### config.mk
export PLATFORM = ihp-sg13g2
export DESIGN_NAME = serial_adder_ctrl
export DESIGN_NICKNAME = d
export VERILOG_FILES = /design/src/rtl/serial_adder_ctrl_pkg.sv /design/src/rtl/serial_adder_ctrl_full_adder.sv /design/src/rtl/serial_adder_ctrl.sv
export SDC_FILE = /design/constraint.sdc
export NUM_CORES = 1
export LEC_CHECK = 0
export ABC_AREA = 1
export BUFFER_PORTS_ARGS = -buffer_cell sg13g2_buf_2
export CAP_MARGIN = 20
export CORE_MARGIN = 20
export CORE_UTILIZATION = 48
export CTS_BUF_LIST = sg13g2_buf_4 sg13g2_buf_8 sg13g2_buf_16
export CTS_CLUSTER_DIAMETER = 100
export CTS_CLUSTER_SIZE = 4
export DETAILED_ROUTE_END_ITERATION = 7
export PLACE_DENSITY = 0.7
export REMOVE_ABC_BUFFERS = 1
export SLEW_MARGIN = 10
export SYNTH_ARGS = -nofsm -noshare
export SYNTH_HDL_FRONTEND = slang
export SYNTH_SLANG_ARGS = --single-unit
### constraint.sdc
create_clock -name clk -period 1.3 [get_ports clk]
set_clock_uncertainty 0.15 [all_clocks]
set_input_delay 0.26 -clock clk [delete_from_list [all_inputs] [get_ports clk]]
set_output_delay 0.26 -clock clk [all_outputs]
set_load 0.005 [all_outputs]
### src/rtl/serial_adder_ctrl_pkg.sv
// serial_adder_ctrl_pkg: shared state encoding and counter sizing for the bit-serial adder
package serial_adder_ctrl_pkg;

  typedef enum logic [1:0] {
    IDLE = 2'd0,
    RUN  = 2'd1,
    DONE = 2'd2
  } state_e;

  // One extra bit over the index width so the counter can represent WIDTH itself.
  function automatic int cnt_width(input int width);
    return $clog2(width) + 1;
  endfunction

endpackage

### src/rtl/serial_adder_ctrl_full_adder.sv
// serial_adder_ctrl_full_adder: the single 1-bit full-adder slice shared across all operand bits
module serial_adder_ctrl_full_adder (
  input  logic a,
  input  logic b,
  input  logic ci,
  output logic s,
  output logic co
);

  assign s  = a ^ b ^ ci;
  assign co = (a & b) | (ci & (a ^ b));

endmodule

### src/rtl/serial_adder_ctrl.sv
// serial_adder_ctrl: LSB-first bit-serial adder with start/ready/done handshake
module serial_adder_ctrl
  import serial_adder_ctrl_pkg::*;
#(
  parameter int WIDTH = 8
) (
  input  logic             clk,
  input  logic             rst_n,
  input  logic             start,
  input  logic [WIDTH-1:0] A,
  input  logic [WIDTH-1:0] B,
  input  logic             Cin,
  output logic             ready,
  output logic             busy,
  output logic             done,
  output logic [WIDTH-1:0] S,
  output logic             Cout,
  output logic             V
);

  localparam int            CW   = cnt_width(WIDTH);
  localparam logic [CW-1:0] LAST = CW'(WIDTH - 1);
  localparam logic [CW-1:0] PEN  = CW'((WIDTH > 1) ? WIDTH - 2 : 0);

  state_e           state_q, state_d;
  logic [WIDTH-1:0] opa_q, opa_d;
  logic [WIDTH-1:0] opb_q, opb_d;
  logic [WIDTH-1:0] res_q, res_d;
  logic [WIDTH-1:0] s_q, s_d;
  logic [CW-1:0]    cnt_q, cnt_d;
  logic             c_q, c_d;
  logic             cmsb_q, cmsb_d;
  logic             cout_q, cout_d;
  logic             v_q, v_d;
  logic             sum_bit, carry_out, last_bit, accept;
  logic [WIDTH-1:0] res_next;

  serial_adder_ctrl_full_adder u_full_adder (
    .a  (opa_q[0]),
    .b  (opb_q[0]),
    .ci (c_q),
    .s  (sum_bit),
    .co (carry_out)
  );

  assign last_bit = (cnt_q == LAST);
  assign accept   = (state_q == IDLE) && start;
  // Sum bits enter at the MSB so after WIDTH shifts bit 0 sits at the LSB; the
  // concat-then-shift form also covers the WIDTH=1 case without a special slice.
  assign res_next = WIDTH'({sum_bit, res_q} >> 1);

  // State register: reset aborts any operation in flight.
  always_ff @(posedge clk or negedge rst_n) begin
    if (!rst_n) state_q <= IDLE;
    else        state_q <= state_d;
  end

  // Next state: IDLE waits for start, RUN walks WIDTH bits, DONE lasts one cycle.
  always_comb begin
    state_d = (state_q == IDLE) ? (start ? RUN : IDLE) :
              (state_q == RUN)  ? (last_bit ? DONE : RUN) :
                                  IDLE;
  end

  // Handshake outputs decode the state; results come straight from the holding flops.
  always_comb begin
    ready = (state_q == IDLE);
    busy  = (state_q == RUN);
    done  = (state_q == DONE);
    S     = s_q;
    Cout  = cout_q;
    V     = v_q;
  end

  // Datapath next values: load on accept, shift one bit per RUN cycle, publish on the last bit.
  always_comb begin
    opa_d  = opa_q;
    opb_d  = opb_q;
    res_d  = res_q;
    c_d    = c_q;
    cmsb_d = cmsb_q;
    cnt_d  = cnt_q;
    s_d    = s_q;
    cout_d = cout_q;
    v_d    = v_q;
    if (accept) begin
      opa_d  = A;
      opb_d  = B;
      c_d    = Cin;
      cmsb_d = Cin;
      cnt_d  = '0;
    end else if (state_q == RUN) begin
      opa_d  = opa_q >> 1;
      opb_d  = opb_q >> 1;
      res_d  = res_next;
      c_d    = carry_out;
      cnt_d  = cnt_q + CW'(1);
      cmsb_d = (WIDTH > 1 && cnt_q == PEN) ? carry_out : cmsb_q;
      if (last_bit) begin
        s_d    = res_next;
        cout_d = carry_out;
        v_d    = cmsb_q ^ carry_out;
      end
    end
  end

  // Datapath registers, all cleared by reset.
  always_ff @(posedge clk or negedge rst_n) begin
    if (!rst_n) begin
      opa_q  <= '0;
      opb_q  <= '0;
      res_q  <= '0;
      c_q    <= 1'b0;
      cmsb_q <= 1'b0;
      cnt_q  <= '0;
      s_q    <= '0;
      cout_q <= 1'b0;
      v_q    <= 1'b0;
    end else begin
      opa_q  <= opa_d;
      opb_q  <= opb_d;
      res_q  <= res_d;
      c_q    <= c_d;
      cmsb_q <= cmsb_d;
      cnt_q  <= cnt_d;
      s_q    <= s_d;
      cout_q <= cout_d;
      v_q    <= v_d;
    end
  end

endmodule

### ihp-sg13g2_excerpts/config.mk
# From ihp-sg13g2/config.mk (excerpt)
# The design's config.mk overrides what is set with ?=.
export DONT_USE_CELLS += \
sg13g2_lgcp_1 \
sg13g2_sighold \
sg13g2_slgcp_1 \
sg13g2_dfrbp_2
export IO_PLACER_V ?= Metal2
export IO_PLACER_H ?= Metal3
export CORE_MARGIN ?= 17.5
export PLACE_DENSITY ?= 0.65
export MIN_ROUTING_LAYER    ?= Metal2
export MAX_ROUTING_LAYER    ?= Metal5
### ihp-sg13g2_excerpts/tech.lef
# From ihp-sg13g2/lef/sg13g2_tech.lef (excerpt)
LAYER Metal2
  TYPE ROUTING ;
  DIRECTION VERTICAL ;
  PITCH 0.48 ;
  WIDTH 0.20 ;
END Metal2
LAYER Metal3
  TYPE ROUTING ;
  DIRECTION HORIZONTAL ;
  PITCH 0.42 ;
  WIDTH 0.20 ;
END Metal3
LAYER Metal4
  TYPE ROUTING ;
  DIRECTION VERTICAL ;
  PITCH 0.48 ;
  WIDTH 0.20 ;
END Metal4
LAYER Metal5
  TYPE ROUTING ;
  DIRECTION HORIZONTAL ;
  PITCH 0.42 ;
  WIDTH 0.20 ;
END Metal5
# From ihp-sg13g2/lef/sg13g2_stdcell.lef (excerpt)
SITE CoreSite
  CLASS CORE ;
  SIZE 0.48 BY 3.78 ;
END CoreSite
### ihp-sg13g2_excerpts/setRC.tcl
# From ihp-sg13g2/setRC.tcl (excerpt)
# Resistance in kohm and capacitance in pF, per um of wire. Final timing uses extracted values instead.
set_layer_rc -layer Metal2 -resistance 2.53519E-03 -capacitance 1.69121E-04
set_layer_rc -layer Metal3 -resistance 1.54329E-03 -capacitance 1.82832E-04
set_layer_rc -layer Metal4 -resistance 6.31424E-04 -capacitance 1.66454E-04
set_layer_rc -layer Metal5 -resistance 6.84051E-04 -capacitance 8.57431E-05
set_wire_rc -signal -resistance 2.07259E-03 -capacitance 1.73072E-04
set_wire_rc -clock -resistance 2.48603E-03 -capacitance 1.44812E-04
### ihp-sg13g2_excerpts/cells.lib
/* Excerpt of the cell library that the flow read, with its values unchanged. Cells: for some kinds
   of gate, the type with the most total area after synthesis of run 1. It also covers part of the
   worst setup path after synthesis of run 1. Some of that path's arcs have their delay table, with
   only the index points near the path's slews and loads. Of an arc's conditions, only those that
   set its delay on the path are kept. The other tables are samples, cut to their first index
   points. Other cells, attributes and tables are omitted. */
/* ihp-sg13g2/lib/sg13g2_stdcell_typ_1p20V_25C.lib */
library (sg13g2_stdcell_typ_1p20V_25C) {
  delay_model : table_lookup;
  capacitive_load_unit (1,pf);
  leakage_power_unit : "1pW";
  time_unit : "1ns";
  voltage_unit : "1V";
  nom_temperature : 25;
  nom_voltage : 1.2;
  operating_conditions (sg13g2_stdcell_typ_1p20V_25C) {
    process : 1;
    temperature : 25;
    voltage : 1.2;
  }
  lu_table_template (TIMING_DELAY_7x7ds1) {
    variable_1 : input_net_transition;
    variable_2 : total_output_net_capacitance;
  }
  power_lut_template (passive_POWER_7x1ds1) {
    variable_1 : input_transition_time;
  }
  cell (sg13g2_a22oi_1) {
    area : 10.8486;
    cell_leakage_power : 138.865;
    pin (Y) {
      direction : "output";
      function : "!((A1*A2)+(B1*B2))";
      max_capacitance : 0.3;
    }
    pin (A1) {
      direction : "input";
      capacitance : 0.00310361;
    }
    pin (A2) {
      direction : "input";
      capacitance : 0.00309569;
    }
    pin (B1) {
      direction : "input";
      capacitance : 0.00303787;
    }
    pin (B2) {
      direction : "input";
      capacitance : 0.00301539;
    }
  }
  cell (sg13g2_buf_8) {
    area : 23.5872;
    pin (X) {
      direction : "output";
      function : "A";
      max_capacitance : 2.4;
      timing () {
        related_pin : "A";
        timing_sense : positive_unate;
        timing_type : combinational;
        cell_rise (TIMING_DELAY_7x7ds1) {
          index_1 ("0.0186, 0.0966, 0.174");
          index_2 ("0.001, 0.1872, 0.312");
          values ( \
            "0.0558704, 0.128711, 0.172578", \
            "0.0936785, 0.167695, 0.211413", \
            "0.118276, 0.194256, 0.23788" \
          );
        }
      }
    }
    pin (A) {
      direction : "input";
      capacitance : 0.00856578;
    }
  }
  cell (sg13g2_dfrbpq_1) {
    area : 48.9888;
    cell_leakage_power : 510.516;
    pin (Q) {
      direction : "output";
      function : "IQ";
      max_capacitance : 0.3;
      timing () {
        related_pin : "CLK";
        timing_sense : non_unate;
        timing_type : rising_edge;
        cell_rise (TIMING_DELAY_7x7ds1) {
          index_1 ("0.0186, 0.0966");
          index_2 ("0.001, 0.0234");
          values ( \
            "0.156312, 0.221556", \
            "0.193883, 0.259702" \
          );
        }
      }
    }
    pin (CLK) {
      direction : "input";
      capacitance : 0.00276968;
      internal_power () {
        rise_power (passive_POWER_7x1ds1) {
          index_1 ("0.0186, 0.0966, 0.174");
          values ( \
            "0.0110468, 0.0106605, 0.0106869" \
          );
        }
      }
    }
    pin (D) {
      direction : "input";
      capacitance : 0.00141962;
    }
    pin (RESET_B) {
      direction : "input";
      capacitance : 0.00508666;
    }
    ff (IQ,IQN) {
      clear : "RESET_B'";
      clocked_on : "CLK";
      next_state : "D";
    }
  }
  cell (sg13g2_inv_1) {
    area : 5.4432;
    cell_leakage_power : 63.0032;
    pin (Y) {
      direction : "output";
      function : "!(A)";
      max_capacitance : 0.3;
    }
    pin (A) {
      direction : "input";
      capacitance : 0.00286745;
    }
  }
  cell (sg13g2_inv_2) {
    area : 7.2576;
    pin (Y) {
      direction : "output";
      function : "!(A)";
      max_capacitance : 0.6;
      timing () {
        related_pin : "A";
        timing_sense : negative_unate;
        timing_type : combinational;
        cell_rise (TIMING_DELAY_7x7ds1) {
          index_1 ("0.0186, 0.0966");
          index_2 ("0.001, 0.0468, 0.078");
          values ( \
            "0.0178818, 0.0843021, 0.127549", \
            "0.0336635, 0.126716, 0.171697" \
          );
        }
      }
    }
    pin (A) {
      direction : "input";
      capacitance : 0.00567488;
    }
  }
  cell (sg13g2_mux2_1) {
    area : 18.144;
    pin (X) {
      direction : "output";
      function : "(!S*A0)+(S*A1)";
      max_capacitance : 0.3;
      timing () {
        related_pin : "S";
        timing_sense : negative_unate;
        timing_type : combinational;
        when : "(A0 * !A1)";
        cell_fall (TIMING_DELAY_7x7ds1) {
          index_1 ("0.0186, 0.0966");
          index_2 ("0.001, 0.0234");
          values ( \
            "0.138607, 0.204684", \
            "0.171992, 0.237997" \
          );
        }
      }
    }
    pin (A0) {
      direction : "input";
      capacitance : 0.00278055;
    }
    pin (A1) {
      direction : "input";
      capacitance : 0.00288461;
    }
    pin (S) {
      direction : "input";
      capacitance : 0.00505031;
    }
  }
  cell (sg13g2_nand2_1) {
    area : 7.2576;
    pin (Y) {
      direction : "output";
      function : "!(A*B)";
      max_capacitance : 0.3;
      timing () {
        related_pin : "A";
        timing_sense : negative_unate;
        timing_type : combinational;
        cell_fall (TIMING_DELAY_7x7ds1) {
          index_1 ("0.0186, 0.0966, 0.174");
          index_2 ("0.001, 0.0234");
          values ( \
            "0.0301493, 0.124142", \
            "0.0529312, 0.165599", \
            "0.0657727, 0.201198" \
          );
        }
      }
    }
    pin (A) {
      direction : "input";
      capacitance : 0.00288593;
    }
    pin (B) {
      direction : "input";
      capacitance : 0.00297812;
    }
  }
  cell (sg13g2_nand2_2) {
    area : 10.8864;
    pin (Y) {
      direction : "output";
      function : "!(A*B)";
      max_capacitance : 0.6;
      timing () {
        related_pin : "A";
        timing_sense : negative_unate;
        timing_type : combinational;
        cell_fall (TIMING_DELAY_7x7ds1) {
          index_1 ("0.0186, 0.0966");
          index_2 ("0.001, 0.0468, 0.078");
          values ( \
            "0.027759, 0.128487, 0.194985", \
            "0.0486642, 0.169885, 0.237191" \
          );
        }
      }
    }
    pin (A) {
      direction : "input";
      capacitance : 0.00559162;
    }
    pin (B) {
      direction : "input";
      capacitance : 0.00571313;
    }
  }
  cell (sg13g2_nor2_2) {
    area : 10.8864;
    pin (Y) {
      direction : "output";
      function : "!(A+B)";
      max_capacitance : 0.3;
      timing () {
        related_pin : "B";
        timing_sense : negative_unate;
        timing_type : combinational;
        cell_rise (TIMING_DELAY_7x7ds1) {
          index_1 ("0.0186, 0.0966");
          index_2 ("0.001, 0.0234");
          values ( \
            "0.0310609, 0.0993172", \
            "0.0515849, 0.133242" \
          );
        }
      }
    }
    pin (A) {
      direction : "input";
      capacitance : 0.00580332;
    }
    pin (B) {
      direction : "input";
      capacitance : 0.00560432;
    }
  }
  cell (sg13g2_o21ai_1) {
    area : 9.072;
    cell_leakage_power : 126.64;
    pin (Y) {
      direction : "output";
      function : "!((A1+A2)*B1)";
      max_capacitance : 0.3;
    }
    pin (A1) {
      direction : "input";
      capacitance : 0.00337155;
    }
    pin (A2) {
      direction : "input";
      capacitance : 0.0033406;
    }
    pin (B1) {
      direction : "input";
      capacitance : 0.00320963;
    }
  }
}
## Yosys cells after proc, flatten, opt, wreduce, memory -nomap -nowiden

Cells that the tools add are included.

| storage, ports and cells | value |
|---|---|
| input port bits | 20 |
| register bits | 42 |

| cells by class | value |
|---|---|
| reduce and logical (&&, ||, !) cells | 7 |
| add/subtract/negate cells | 1 |
| muxes and demuxes | 15 |
| bitwise operators | 7 |
| eq/ne operators | 4 |

Operator list:

| operator | number |
|---|---|
| $mux 8 | 4 |
| $eq 4x3->1 const B | 2 |
| $mux 4 | 2 |
| $mux 1 | 6 |
| $mux 2 | 3 |
| $add 4x1->4 const B | 1 |
| $reduce_and 2->1 | 2 |
| $reduce_bool 2->1 | 2 |
| $reduce_and 3->1 | 1 |
| $xor 1x1->1 | 3 |
| $and 1x1->1 | 2 |
| $eq 2x1->1 const B | 1 |
| $eq 2x2->1 const B | 1 |
| $logic_not 2->1 | 1 |
| $logic_and 1x1->1 | 1 |
| $not 1->1 | 1 |
| $or 1x1->1 | 1 |

## Depth between registers and ports, before layout

Gate-level depths: netlist of run 1.

| depth | value |
|---|---|
| word-level depth | 6 |
| gate-level depth with buffers | 8 |
| mapped depth without buffers | 7 |

## Hierarchy

From an unflattened synthesis of run 1, not the netlist that was laid out.

| second synthesis, totals | value |
|---|---|
| cell total of the unflattened synthesis | 210 |
| area total of the unflattened synthesis | 3351.1 um2 |

Modules (own cells, without submodules):

| module | seq. area each (um2) | instances | area an instance (um2) | cells an instance |
|---|---|---|---|---|
| serial_adder_ctrl | 2008.5 | 1 | 3262.2 | 199 |
| serial_adder_ctrl_full_adder | 0.0 | 1 | 88.9 | 11 |

## Worst setup path after synthesis of run 1

Ideal clock, no wire load.

| timing path | value |
|---|---|
| kind | flip-flop to flip-flop |
| from | register cnt_q[0] |
| to | register s_q[0], in the netlist S[0] |
| setup time | 122 ps |
| required time | 1028 ps |
| setup slack | 343 ps |
| cell stages (with the launch flop) | 7 |
| arrival | 685 ps |
| path buffers | 1 |
| cells stage by stage | dfrbpq_1 -> nand2_1 -> inv_2 -> nand2_2 -> nor2_2 -> buf_8 -> mux2_1 |

| on the way | value |
|---|---|
| longest elaborated chain between the ends | 2 |

RTL lines:

| what | line | text |
|---|---|---|
| from (decl) | serial_adder_ctrl.sv:30 | `logic [CW-1:0] cnt_q, cnt_d;` |
| from (signal assigned) | serial_adder_ctrl.sv:125 | `cnt_q <= cnt_d;` |
| $eq 4x3->1 | serial_adder_ctrl.sv:46 | `assign last_bit = (cnt_q == LAST);` |
| $reduce_and 3->1 (no line) | - |  |
| to (signal assigned) | serial_adder_ctrl.sv:116 | `s_q <= '0;` |
| to (signal assigned) | serial_adder_ctrl.sv:126 | `s_q <= s_d;` |
| to (decl) | serial_adder_ctrl.sv:29 | `logic [WIDTH-1:0] s_q, s_d;` |

No other way between the ends.
A chain may end at the register's enable or synchronous reset.

## Final worst setup path of run 1

| timing path | value |
|---|---|
| from | register state_q[0] |
| to | output busy |

| on the way | value |
|---|---|
| longest elaborated chain between the ends | 1 |

RTL lines:

| what | line | text |
|---|---|---|
| from (decl) | serial_adder_ctrl.sv:25 | `state_e state_q, state_d;` |
| from (signal assigned) | serial_adder_ctrl.sv:55 | `else state_q <= state_d;` |
| $eq 2x1->1 | serial_adder_ctrl.sv:68 | `busy = (state_q == RUN);` |
| to (decl) | serial_adder_ctrl.sv:14 | `output logic busy,` |

No other way between the ends.

## Use of the excerpt's cells after synthesis of run 1

Cells by type:

| library cell | number | area (um2) |
|---|---|---|
| dfrbpq_1 | 41 | 2008.5 |
| o21ai_1 | 26 | 235.9 |
| inv_1 | 30 | 163.3 |
| a22oi_1 | 14 | 151.9 |
| nand2_1 | 19 | 137.9 |
| buf_8 | 4 | 94.3 |
| nand2_2 | 4 | 43.5 |
| nor2_2 | 3 | 32.7 |
| inv_2 | 4 | 29.0 |
| mux2_1 | 1 | 18.1 |
| types not in the excerpt (10) | 43 | 373.8 |
| total | 189 | 3289.0 |

## Slew, load and delay along the worst setup path after synthesis of run 1

Ideal clock, no wire load.

| start of the path | value |
|---|---|
| kind | flip-flop to flip-flop |
| clock arrival at the launching flip-flop | 0.0000 ns |

Arcs:

| library cell | arc | transitions | slew at the input (ns) | load (pF) | cell delay (ns) | output arrival (ns) |
|---|---|---|---|---|---|---|
| dfrbpq_1 | CLK->Q | rise->rise | 0.0000 | 0.0143 | 0.1861 | 0.1861 |
| nand2_1 | A->Y | rise->fall | 0.0684 | 0.0056 | 0.0663 | 0.2524 |
| inv_2 | A->Y | fall->rise | 0.0523 | 0.0119 | 0.0432 | 0.2957 |
| nand2_2 | A->Y | rise->fall | 0.0374 | 0.0083 | 0.0496 | 0.3453 |
| nor2_2 | B->Y | fall->rise | 0.0403 | 0.0174 | 0.0895 | 0.4348 |
| buf_8 | A->X | rise->rise | 0.0931 | 0.0321 | 0.1043 | 0.5391 |
| mux2_1 | S->X | rise->fall | 0.0326 | 0.0014 | 0.1459 | 0.6850 |

| at the end point | value |
|---|---|
| arrival | 0.6850 ns |
| required time | 1.0283 ns |
| setup slack | 0.3433 ns |

==> summary.md, run 1 <==
| Metric | Value |
|---|---|
| Buffers on Ports | `32` |
| Tap Count | `0` |
| Vias in the first global route | `roughly 1400` |
| Final Setup Violations | `0` |
| Reg2Reg Depth | `5` |
| Post_cts resized | `0` |
| Routability Congestion | `slightly above 0.5` |
| Worst-path fanout max | `8` |
| Hold-fix buffers, CTS | `0` |
| Drt first pass iters | `4` |
| Synthesized area | `3290 µm²` |
| Xor/xnor share of the synthesized area | `0.441%` |
| R2R Setup Slk | `between 0.15 and 0.2 ns` |
| Via count | `1331` |
| CTS clk-pin slew, worst paths | `about 0.04 ns` |
| Diodes inserted | `0` |
| Bufs on Longest Clock Path | `2` |
| Worst Hold Class | `input port to flip-flop` |
| TritonCTS clock tree | `built` |
| Critical path data required time | `0.89 ns` |
| Final instance area | `around 3700 µm²` |
| Final nets | `roughly 260` |
| CTS buffer count | `9` |
| Leak Pwr | `193 nW` |
| Crit share post-route | `about 94%` |
| Status | `finished clean` |
| CTS root buffer | `buf_4` |
| Post-CTS Setup Bufs | `0` |
| Setup TNS | `0 ns` |
| Fmax | `817 MHz` |
| CP Capture Type | `output pin` |
| Core area | `6550 µm²` |
| Main combinational cell family by area after synthesis | `compound AO/OA/AOI/OAI gates` |
| Wirelength per Cell | `20.3 µm` |
| Hold Fails Final Rpt | `0` |
| Area Growth Syn to Fin | `13.8%` |
| Final std cells w/o fill | `246` |
| Die Wd | `~120 µm` |
| Crit path kind | `flip-flop to output pin` |
| Total Wirelength | `around 5000 µm` |
| Commonest non-fill, non-tap cells in the layout | `dfrbpq_1 (41), inv_1 (37), buf_2 (35)` |
| PD cells | `roughly 1200 nW/µm²` |
| Antenna Nets Post-Route | `0` |
| Total grt overflow | `0` |
| FILL cells | `364` |
| Row cnt | `21` |
| Routed vias/inst | `~5.4` |
| Compound-Gate Fraction of Synth Area | `about 15%` |
| Seq/Total Area, Yosys | `61.1%` |
| Post-Synthesis Cells | `approximately 190` |
| Pin count of the biggest net entering global routing | `9` |
| Fin crit period | `~1.2 ns` |
| Worst VDD drop | `7030 µV` |
| Max_cap viols | `0` |
| Max transition margin | `about 90%` |
| Setup crit end | `busy` |
| Library cells used by synthesis | `20` |
| Die area | `between 15000 and 20000 µm²` |
| Mux cell area share after synthesis | `less than 1%` |
| CP startpoint | `state_q[0]` |
| Ports | `33` |
| Max-fanout violation count | `0` |
| Clk Latency, worst-skew pair | `between 0.2 and 0.25 ns` |
| # DRC | `0` |
| Max-slew violation count | `0` |
| Critical path startpoint category | `flip-flop` |
| WP data arrival | `0.81 ns` |
| Final Power | `~0.0044 W` |
| Layout cell share with drive strength beyond 1 | `approximately 23%` |
| Syn_area_per_cell | `between 15 and 20 µm²` |
| Initial antenna violation count | `0` |
| Starting DRC count in detailed routing | `27` |
| Yosys reg bits | `41` |
| Simple-Gate Fraction of Synth Area | `between 10% and 20%` |
| Commonest non-fill, non-tap cell in the layout | `dfrbpq_1` |
| Global-route wire length before repair | `~8200 µm` |
| Slew at the pin with the worst max-slew slack | `about 0.24 ns` |
| Placed cells | `230` |
| Clock Sinks | `41` |
| Yosys Warn Count | `1` |
| RR Endpoint | `S[3]` |
| RSZ-0062 raised after global routing | `no` |
| Initial Utilization | `50.2%` |
| Die height | `around 120 µm` |
| Post-DP HPWL | `~3900 µm` |
| CTS H-tree lvls | `3` |
| R2R Path Start | `state_q[0]` |
| Tot GR Track Use | `approximately 5%` |
| Placed instance area | `between 3000 and 4000 µm²` |
area by class of cell:
type | instances | area (µm²) | share of cell area [%]
Clock inverter | 7 | 38.1 | 1.02
Multi-Input combinational cell | 105 | 943 | 25.2
Inverter | 35 | 203 | 5.43
Timing Repair Buffer | 49 | 419 | 11.2
Sequential cell | 41 | 2010 | 53.7
Clock buffer | 9 | 131 | 3.49
flip-flops by register name, summed over array words and instances, names as in the netlist:
signal and flops:
V 1, opa_q 8, cnt_q 4, state_q 2
res_q 7, c_q 1, S 8, opb_q 8
Cout 1, cmsb_q 1
power by group:
part	total (W)	switching, W	internal (W)
Sequential	0.00272	0.000201	0.00252
Clock	0.000551	0.000281	0.000270
Combinational	0.00112	0.000654	0.000467
kinds of logic (layout without fill, tap and decap cells):
group | after synthesis | in the layout
AOI/OAI and AO/OA | 53 | 53
and+or+nand+nor | 50 | 50
buffers and inverters | 43 | 100
DFF | 41 | 41
xor gates and xnor gates | 1 | 1
muxes | 1 | 1
layer usage:
layer	vias to the layer above	global-route usage [%]	routed length, µm
Metal5	-	0	0
Metal1	759	-	-
Metal2	566	10.8	2450
Metal3	6	8.84	2530
Metal4	0	0	15
metrics by stage:
stage          setup slack [ns]  hold slack (ns)  util [%]
2_1_floorplan             0.185            0.118         -
3_3_place_gp              0.180            0.138      54.5
3_5_place_dp              0.172            0.137      54.5
4_1_cts                  0.0641           0.0396      57.1
5_1_grt                 0.00827           0.0388      57.1
6_report                 0.0762           0.0506      57.1
how the worst min path moves through the flow:
stage | slack (ns) | from | cells past startpoint | to
global placement | 0.14 | V | 2 | V
global route | 0.04 | A[7] | 3 | opa_q[7]
CTS | 0.04 | B[7] | 3 | opb_q[7]
detailed placement | 0.14 | res_q[6] | 2 | res_q[6]
finish | 0.05 | A[7] | 3 | opa_q[7]
floorplan | 0.12 | res_q[2] | 2 | res_q[2]
synth_stat cells, drive strengths merged:
library cell | instances | share of area [%]
dfrbpq | 41 | 61
inv | 35 | 6.2
o21ai | 26 | 7.2
nand2 | 23 | 5.5
nor2 | 18 | 4.3
a22oi | 14 | 4.6
a21oi | 13 | 3.6
buf | 8 | 4.1
nand3 | 6 | 1.7
nand2b | 2 | 0.55
mux2 | 1 | 0.55
nor2b | 1 | 0.28
xnor2 | 1 | 0.44
worst max-delay path, cell delays in order, from the launching register on:
cell and delay, ns:
dfrbpq_1 0.21, nand2_2 0.15, inv_2 0.12, buf_2 0.11
Note: power is estimated with default switching activity, not from simulation.
==> run 2, diff against run 1 <==
==> constraint.sdc (replaced) <==
create_clock -name clk -period 1.6 [get_ports clk]
set_clock_uncertainty 0.15 [all_clocks]
set_input_delay 0.32 -clock clk [delete_from_list [all_inputs] [get_ports clk]]
set_output_delay 0.32 -clock clk [all_outputs]
set_load 0.005 [all_outputs]
==> summary.md, run 2 (same netlist as run 1, synthesis figures left out) <==
| Metric | Value |
|---|---|
| Status | `finished clean (unchanged)` |
| Row cnt | `21 (unchanged)` |
| Worst Hold Class | `input port to flip-flop (unchanged)` |
| Commonest non-fill, non-tap cell in the layout | `dfrbpq_1 (unchanged)` |
| Max_cap viols | `0 (unchanged)` |
| Buffers on Ports | `32 (unchanged)` |
| Sequential share of power | `61.8% (was 62.0%)` |
| Register Area | `2010 µm² (unchanged)` |
| Post-DP HPWL | `3960 µm (was 3890 µm)` |
| Antenna Nets Post-Route | `0 (unchanged)` |
| DP Worst Slack | `0.425 ns (was 0.172 ns)` |
| Crit share post-route | `77.0%` |
| Max layer used | `Metal4 (unchanged)` |
| Placed instance area | `3560 µm² (was 3570 µm²)` |
| # DRC | `0 (unchanged)` |
| Fin crit period | `around 1.2 ns` |
| Ports | `33 (unchanged)` |
| Hold-fix buffers, CTS | `0 (unchanged)` |
| Critical path data required time | `1.13 ns (was 0.89 ns)` |
| Post-CTS Setup Bufs | `0 (unchanged)` |
| Routed vias/inst | `5.34 (was 5.41)` |
| Tot GR Track Use | `4.87% (was 4.86%)` |
| Starting DRC count in detailed routing | `37 (was 27)` |
| Global-route wire length before repair | `8100 µm (was 8180 µm)` |
| Bufs on Longest Clock Path | `2 (unchanged)` |
| Combinational power share | `25.6% (was 25.5%)` |
| Worst-path fanout max | `8 (unchanged)` |
| Final worst slack | `0.368 ns (was 0.0762 ns)` |
| Fmax | `slightly above 800 MHz` |
| Diodes inserted | `0 (unchanged)` |
| Max transition margin | `91.3% (was 90.6%)` |
| PD cells | `960 nW/µm² (was 1170 nW/µm²)` |
| Hold Fails Final Rpt | `0 (unchanged)` |
| Crit path kind | `flip-flop to output pin (unchanged)` |
| Critical path startpoint category | `flip-flop (unchanged)` |
| Final std cells w/o fill | `245 (was 246)` |
| CTS buffer count | `9 (unchanged)` |
| Drt first pass iters | `4 (unchanged)` |
| Die area | `15100 µm² (unchanged)` |
| Clk Latency, worst-skew pair | `0.23 ns (was 0.22 ns)` |
| Area Growth Syn to Fin | `13.5% (was 13.8%)` |
| Max-fanout violation count | `0 (unchanged)` |
| Max-slew violation count | `0 (unchanged)` |
| Total Wirelength | `5110 µm (was 5000 µm)` |
| Core area | `6550 µm² (unchanged)` |
| Initial antenna violation count | `0 (unchanged)` |
| RSZ-0062 raised after global routing | `no (unchanged)` |
| Clk network pwr share | `12.6% (was 12.5%)` |
| Final nets | `260 (was 261)` |
| Slew at the pin with the worst max-slew slack | `0.219 ns (was 0.236 ns)` |
| CTS root buffer | `buf_4 (unchanged)` |
| TritonCTS clock tree | `built (unchanged)` |
| Placed cells | `229 (was 230)` |
| Layout cell share with drive strength beyond 1 | `22.0% (was 22.8%)` |
| Wirelength per Cell | `20.8 µm (was 20.3 µm)` |
| Die Wd | `123 µm (unchanged)` |
| CP Capture Type | `output pin (unchanged)` |
| Via count | `1308 (was 1331)` |
| CTS H-tree lvls | `3 (unchanged)` |
| Commonest non-fill, non-tap cells in the layout | `dfrbpq_1 (41), inv_1 (37), buf_2 (33) (was dfrbpq_1 (41), inv_1 (37), buf_2 (35))` |
| WP data arrival | `0.76 ns (was 0.81 ns)` |
| FILL cells | `355 (was 364)` |
| Metal3 Wirelength | `2560 µm (was 2530 µm)` |
| Post_cts resized | `0 (unchanged)` |
| Vias in the first global route | `1383 (was 1395)` |
| Final Setup Violations | `0 (unchanged)` |
| Net Sw Frac | `26.1% (was 25.8%)` |
| Die height | `123 µm (unchanged)` |
| Clock Sinks | `41 (unchanged)` |
| Leak Pwr | `197 nW (was 193 nW)` |
| Tap Count | `0 (unchanged)` |
| DR WL Metal4 | `15 µm (unchanged)` |
| Area of the multi-input gates | `943 µm² (unchanged)` |
| Worst VDD drop | `4980 µV (was 7030 µV)` |
| Net switching power | `0.000937 W (was 0.00114 W)` |
| Pin count of the biggest net entering global routing | `9 (unchanged)` |
| Total grt overflow | `0 (unchanged)` |
| Initial Utilization | `50.2% (unchanged)` |
| Pint | `0.00265 W (was 0.00326 W)` |
| Final instance area | `3730 µm² (was 3740 µm²)` |
| CTS clk-pin slew, worst paths | `0.04 ns (about the same)` |
| Setup TNS | `0 ns (unchanged)` |
| Final Power | `0.00358 W (was 0.00439 W)` |
| WL Metal2 | `2530 µm (was 2450 µm)` |
| Routability Congestion | `0.525 (was 0.517)` |
## run 2: cell types whose count changed in the layout (fill, tap and decap cells not counted), sizes merged
cell,previous run,this run
buf,58,57
## run 2: power by group through the flow
stage | registers [W] | clock network [W] | logic [W]
6_report | 0.00221 | 0.000451 | 0.000919
5_1_grt | 0.00225 | 0.000502 | 0.00106
3_3_place_gp | 0.00223 | 0 | 0.000903
2_1_floorplan | 0.00219 | 0 | 0.000587
3_5_place_dp | 0.00224 | 0 | 0.000928
4_1_cts | 0.00222 | 0.000465 | 0.000934
## run 2: per-stage QoR
step	util, %	hold WS, ns
after global routing	56.9	0.107
after detailed placement	54.4	0.134
final	56.9	0.108
after floorplan	-	0.118
after global placement	54.4	0.129
after CTS	56.9	0.0997
## run 2: path summary, 6_finish.rpt
check,from,endpoint,slack [ns],depth (start not counted)
setup / recovery,state_q[0],busy,0.37,3
setup reg to reg,cnt_q[0],S[3],0.46,7
hold reg to reg,res_q[4],res_q[4],0.15,2
min in group asynchronous,rst_n,opa_q[1],0.18,1
max in group asynchronous,rst_n,opa_q[7],0.74,3
hold / removal,B[7],opb_q[7],0.11,3
## run 2: layout make-up
class | count | share of cell area [%]
Timing Repair Buffer | 48 | 10.9
Clock buffer | 9 | 3.50
Multi-Input combinational cell | 105 | 25.3
Clock inverter | 7 | 1.02
Inverter | 35 | 5.44
Sequential cell | 41 | 53.8
## run 2: metal layers
| metal | vias up | GRT usage, % |
|---|---|---|
| Metal5 | - | 0 |
| Metal4 | 0 | 0 |
| Metal3 | 6 | 8.51 |
| Metal2 | 551 | 11.3 |
| Metal1 | 751 | - |
## run 2: critical path, stage by stage (launching register included)
cell,delay [ns]
dfrbpq_1,0.21
nand2_2,0.11
inv_2,0.11
buf_2,0.10
==> run 3, diff against run 2 <==
--- a/config.mk
+++ b/config.mk
@@ -5,7 +5,7 @@
 export SDC_FILE = /design/constraint.sdc
 export NUM_CORES = 1
 export LEC_CHECK = 0
-export ABC_AREA = 1
+export ABC_AREA = 0
 export BUFFER_PORTS_ARGS = -buffer_cell sg13g2_buf_2
 export CAP_MARGIN = 20
 export CORE_MARGIN = 20
@@ -14,7 +14,7 @@
 export CTS_CLUSTER_DIAMETER = 100
 export CTS_CLUSTER_SIZE = 4
 export DETAILED_ROUTE_END_ITERATION = 7
-export PLACE_DENSITY = 0.7
+export PLACE_DENSITY = 0.73
 export REMOVE_ABC_BUFFERS = 1
 export SLEW_MARGIN = 10
 export SYNTH_ARGS = -nofsm -noshare
==> constraint.sdc (replaced) <==
create_clock -name clk -period 1.12 [get_ports clk]
set_clock_uncertainty 0.15 [all_clocks]
set_input_delay 0.224 -clock clk [delete_from_list [all_inputs] [get_ports clk]]
set_output_delay 0.224 -clock clk [all_outputs]
set_load 0.005 [all_outputs]
==> summary.md, run 3 <==
| Metric | Value |
|---|---|
| Status | `finished clean (unchanged)` |
| Initial antenna violation count | `0 (unchanged)` |
| TritonCTS clock tree | `built (unchanged)` |
| CP Capture Type | `flip-flop (was output pin)` |
| Wirelength per Cell | `23.6 µm (was 20.8 µm)` |
| Final Setup Violations | `0 (unchanged)` |
| Routed vias/inst | `5.79 (was 5.34)` |
| Buffers on Ports | `32 (unchanged)` |
| PD cells | `1360 nW/µm² (was 960 nW/µm²)` |
| Tot GR Track Use | `5.27% (was 4.87%)` |
| Setup TNS | `0 ns (unchanged)` |
| # DRC | `0 (unchanged)` |
| Row cnt | `20 (was 21)` |
| Synthesized area | `3180 µm² (was 3290 µm²)` |
| Max-fanout violation count | `0 (unchanged)` |
| Library cells used by synthesis | `24 (was 20)` |
| Bufs on Longest Clock Path | `2 (unchanged)` |
| Initial Utilization | `51.8% (was 50.2%)` |
| Max_cap viols | `0 (unchanged)` |
| Antenna Nets Post-Route | `0 (unchanged)` |
| CTS clk-pin slew, worst paths | `0.04 ns (about the same)` |
| Starting DRC count in detailed routing | `66 (was 37)` |
| CTS H-tree lvls | `3 (unchanged)` |
| Seq/Total Area, Yosys | `63.2% (was 61.1%)` |
| Die area | `14700 µm² (was 15100 µm²)` |
| WP data arrival | `1.08 ns (was 0.76 ns)` |
| Yosys Warn Count | `1 (unchanged)` |
| Total Wirelength | `5140 µm (was 5110 µm)` |
| Ports | `33 (unchanged)` |
| Most frequent cells after synthesis | `dfrbpq_1 (41), nand2_1 (34), mux2_1 (16) (was dfrbpq_1 (41), inv_1 (30), o21ai_1 (26))` |
| Max-slew violation count | `0 (unchanged)` |
| RSZ-0062 raised after global routing | `yes (was no)` |
| Worst VDD drop | `8430 µV (was 4980 µV)` |
| Tap Count | `0 (unchanged)` |
| Area contributors post-synth | `dfrbpq_1 (63%), mux2_1 (9.1%), nand2_1 (7.8%) (was dfrbpq_1 (61%), o21ai_1 (7.2%), inv_1 (5.0%))` |
| Global-route wire length before repair | `8370 µm (was 8100 µm)` |
| Final std cells w/o fill | `218 (was 245)` |
| Commonest non-fill, non-tap cells in the layout | `dfrbpq_1 (40), buf_2 (38), nand2_1 (34) (was dfrbpq_1 (41), inv_1 (37), buf_2 (33))` |
| DR WL Metal4 | `42 µm (was 15 µm)` |
| Final Power | `0.00514 W (was 0.00358 W)` |
| Area Growth Syn to Fin | `19.2% (was 13.5%)` |
| CTS root buffer | `buf_4 (unchanged)` |
| Crit path kind | `flip-flop to flip-flop (was flip-flop to output pin)` |
| Pin count of the biggest net entering global routing | `9 (unchanged)` |
| Total grt overflow | `0 (unchanged)` |
| Hold EP | `opa_q[7] (was opb_q[7])` |
| Final worst slack | `0.00483 ns (was 0.368 ns)` |
| Diodes inserted | `0 (unchanged)` |
| DP Worst Slack | `0.0240 ns (was 0.425 ns)` |
| Top FF cell, synth | `dfrbpq_1 (unchanged)` |
| Hold Fails Final Rpt | `0 (unchanged)` |
| Clk Latency, worst-skew pair | `0.23 ns (about the same)` |
| Max stage delay on crit path | `0.18 ns (was 0.21 ns)` |
| Via count | `1263 (was 1308)` |
| Crit share post-route | `approximately 100%` |
| Layout cell share with drive strength beyond 1 | `26.6% (was 22.0%)` |
| Worst Hold Class | `input port to flip-flop (unchanged)` |
| Commonest non-fill, non-tap cell in the layout | `dfrbpq_1 (unchanged)` |
| Yosys top cell area share | `63.2% (was 61.1%)` |
| Hold Startpoint | `A[7] (was B[7])` |
| Crit path max-delay cell type | `dfrbpq_1 (unchanged)` |
| Final Util | `61.8% (was 56.9%)` |
| Clock Sinks | `41 (unchanged)` |
| Post-DP HPWL | `3960 µm (about the same)` |
| Critical path startpoint category | `flip-flop (unchanged)` |
| Final nets | `233 (was 260)` |
| Slew at the pin with the worst max-slew slack | `0.220 ns (was 0.219 ns)` |
| Critical path data required time | `1.08 ns (was 1.13 ns)` |
| Crit path cell chain | `nand2b_2 > buf_4 > nor3_2 > buf_2 > mux2_1 (was nand2_2 > inv_2 > buf_2)` |
| Reg2Reg Depth | `5 (was 7)` |
| Die height | `121 µm (was 123 µm)` |
| Area leader, netlist | `dfrbpq_1 (unchanged)` |
| WHS Path Cells | `3 (unchanged)` |
| Post-Synthesis Cells | `152 (was 189)` |
| Fmax | `897 MHz` |
| Vias in the first global route | `1369 (was 1383)` |
| CTS buffer count | `9 (unchanged)` |
| Leak Pwr | `170 nW (was 197 nW)` |
| Max transition margin | `91.2% (was 91.3%)` |
| Yosys reg bits | `41 (unchanged)` |
| Placed cells | `199 (was 229)` |
| Metal3 Wirelength | `2360 µm (was 2560 µm)` |
| Core area | `6130 µm² (was 6550 µm²)` |
| WL Metal2 | `2740 µm (was 2530 µm)` |
| Max layer used | `Metal4 (unchanged)` |
| FILL cells | `311 (was 355)` |
| Hold-fix buffers, CTS | `0 (unchanged)` |
| Worst-path fanout max | `6 (was 8)` |
| Routability Congestion | `0.503 (was 0.525)` |
| Syn_area_per_cell | `20.9 µm² (was 17.4 µm²)` |
| Drt first pass iters | `4 (unchanged)` |
| Most common cell in the synthesized netlist | `dfrbpq_1 (unchanged)` |
| R2R Setup Slk | `0.005 ns (was 0.46 ns)` |
| Die Wd | `121 µm (was 123 µm)` |
| R2R Path Start | `state_q[1] (was cnt_q[0])` |
| Fin crit period | `1.12 ns` |
| RR Endpoint | `S[0] (was S[3])` |
[run 3: area by class of cell]
type                            count  area [µm²]  share of cell area [%]
Timing Repair Buffer               57         530                    14.0
Inverter                            5        29.0                   0.766
Sequential cell                    41        2010                    53.0
Clock buffer                        9         131                    3.45
Multi-Input combinational cell     99        1050                    27.8
Clock inverter                      7        38.1                    1.01
[run 3: critical path, delay by kind of cell (launching register included)]
family / cells / cell delay, ns
and+or+nand+nor: 2 / 0.26
DFF: 1 / 0.18
muxes: 1 / 0.16
buffers and inverters: 2 / 0.24
[run 3: logic make-up after synthesis]
group	after synthesis	share of synthesized area, %
xor gates and xnor gates	4	1.83
muxes	16	9.13
buffers and inverters	12	3.77
DFF	41	63.2
AOI/OAI and AO/OA	26	8.66
and+or+nand+nor	53	13.4
[run 3: repair_timing]
action                     4_1_cts  5_1_grt
setup buffers                    2        1
hold endpoints to repair         0        0
pin swaps                        2        3
gates resized for setup          4        9
setup endpoints to repair        2       37
[run 3: worst max-delay path by stage]
stage | startpoint | slack [ns] | end | cells after the start
3_3_place_gp | state_q[0] | 0.06 | opa_q[5] | 6
2_1_floorplan | state_q[1] | -0.21 | cnt_q[1] | 5
3_5_place_dp | state_q[1] | 0.02 | opa_q[6] | 6
4_1_cts | state_q[1] | -0.006 | S[0] | 5
5_1_grt | state_q[1] | -0.06 | busy | 4
6_report | state_q[1] | 0.005 | S[0] | 5
[run 3: report_power, final]
group / internal (W) / switching (W) / total [W]
sequential: 0.00289 / 0.000255 / 0.00315
combinational: 0.000731 / 0.000612 / 0.00134
clock: 0.000314 / 0.000338 / 0.000652
total: 0.00394 / 0.00121 / 0.00514
[run 3: per-layer routing]
layer	up-vias	track usage, %
Metal5	-	0
Metal4	0	0
Metal3	16	8.42
Metal2	564	13.3
Metal1	683	-
[run 3: through the flow]
stage                     area [µm²]  hold WS (ns)
final                           3790        0.0181
after global placement          3560         0.127
after floorplan                 3090         0.117
after detailed placement        3560         0.133
after global routing            3790      0.000242
after CTS                       3760        0.0143
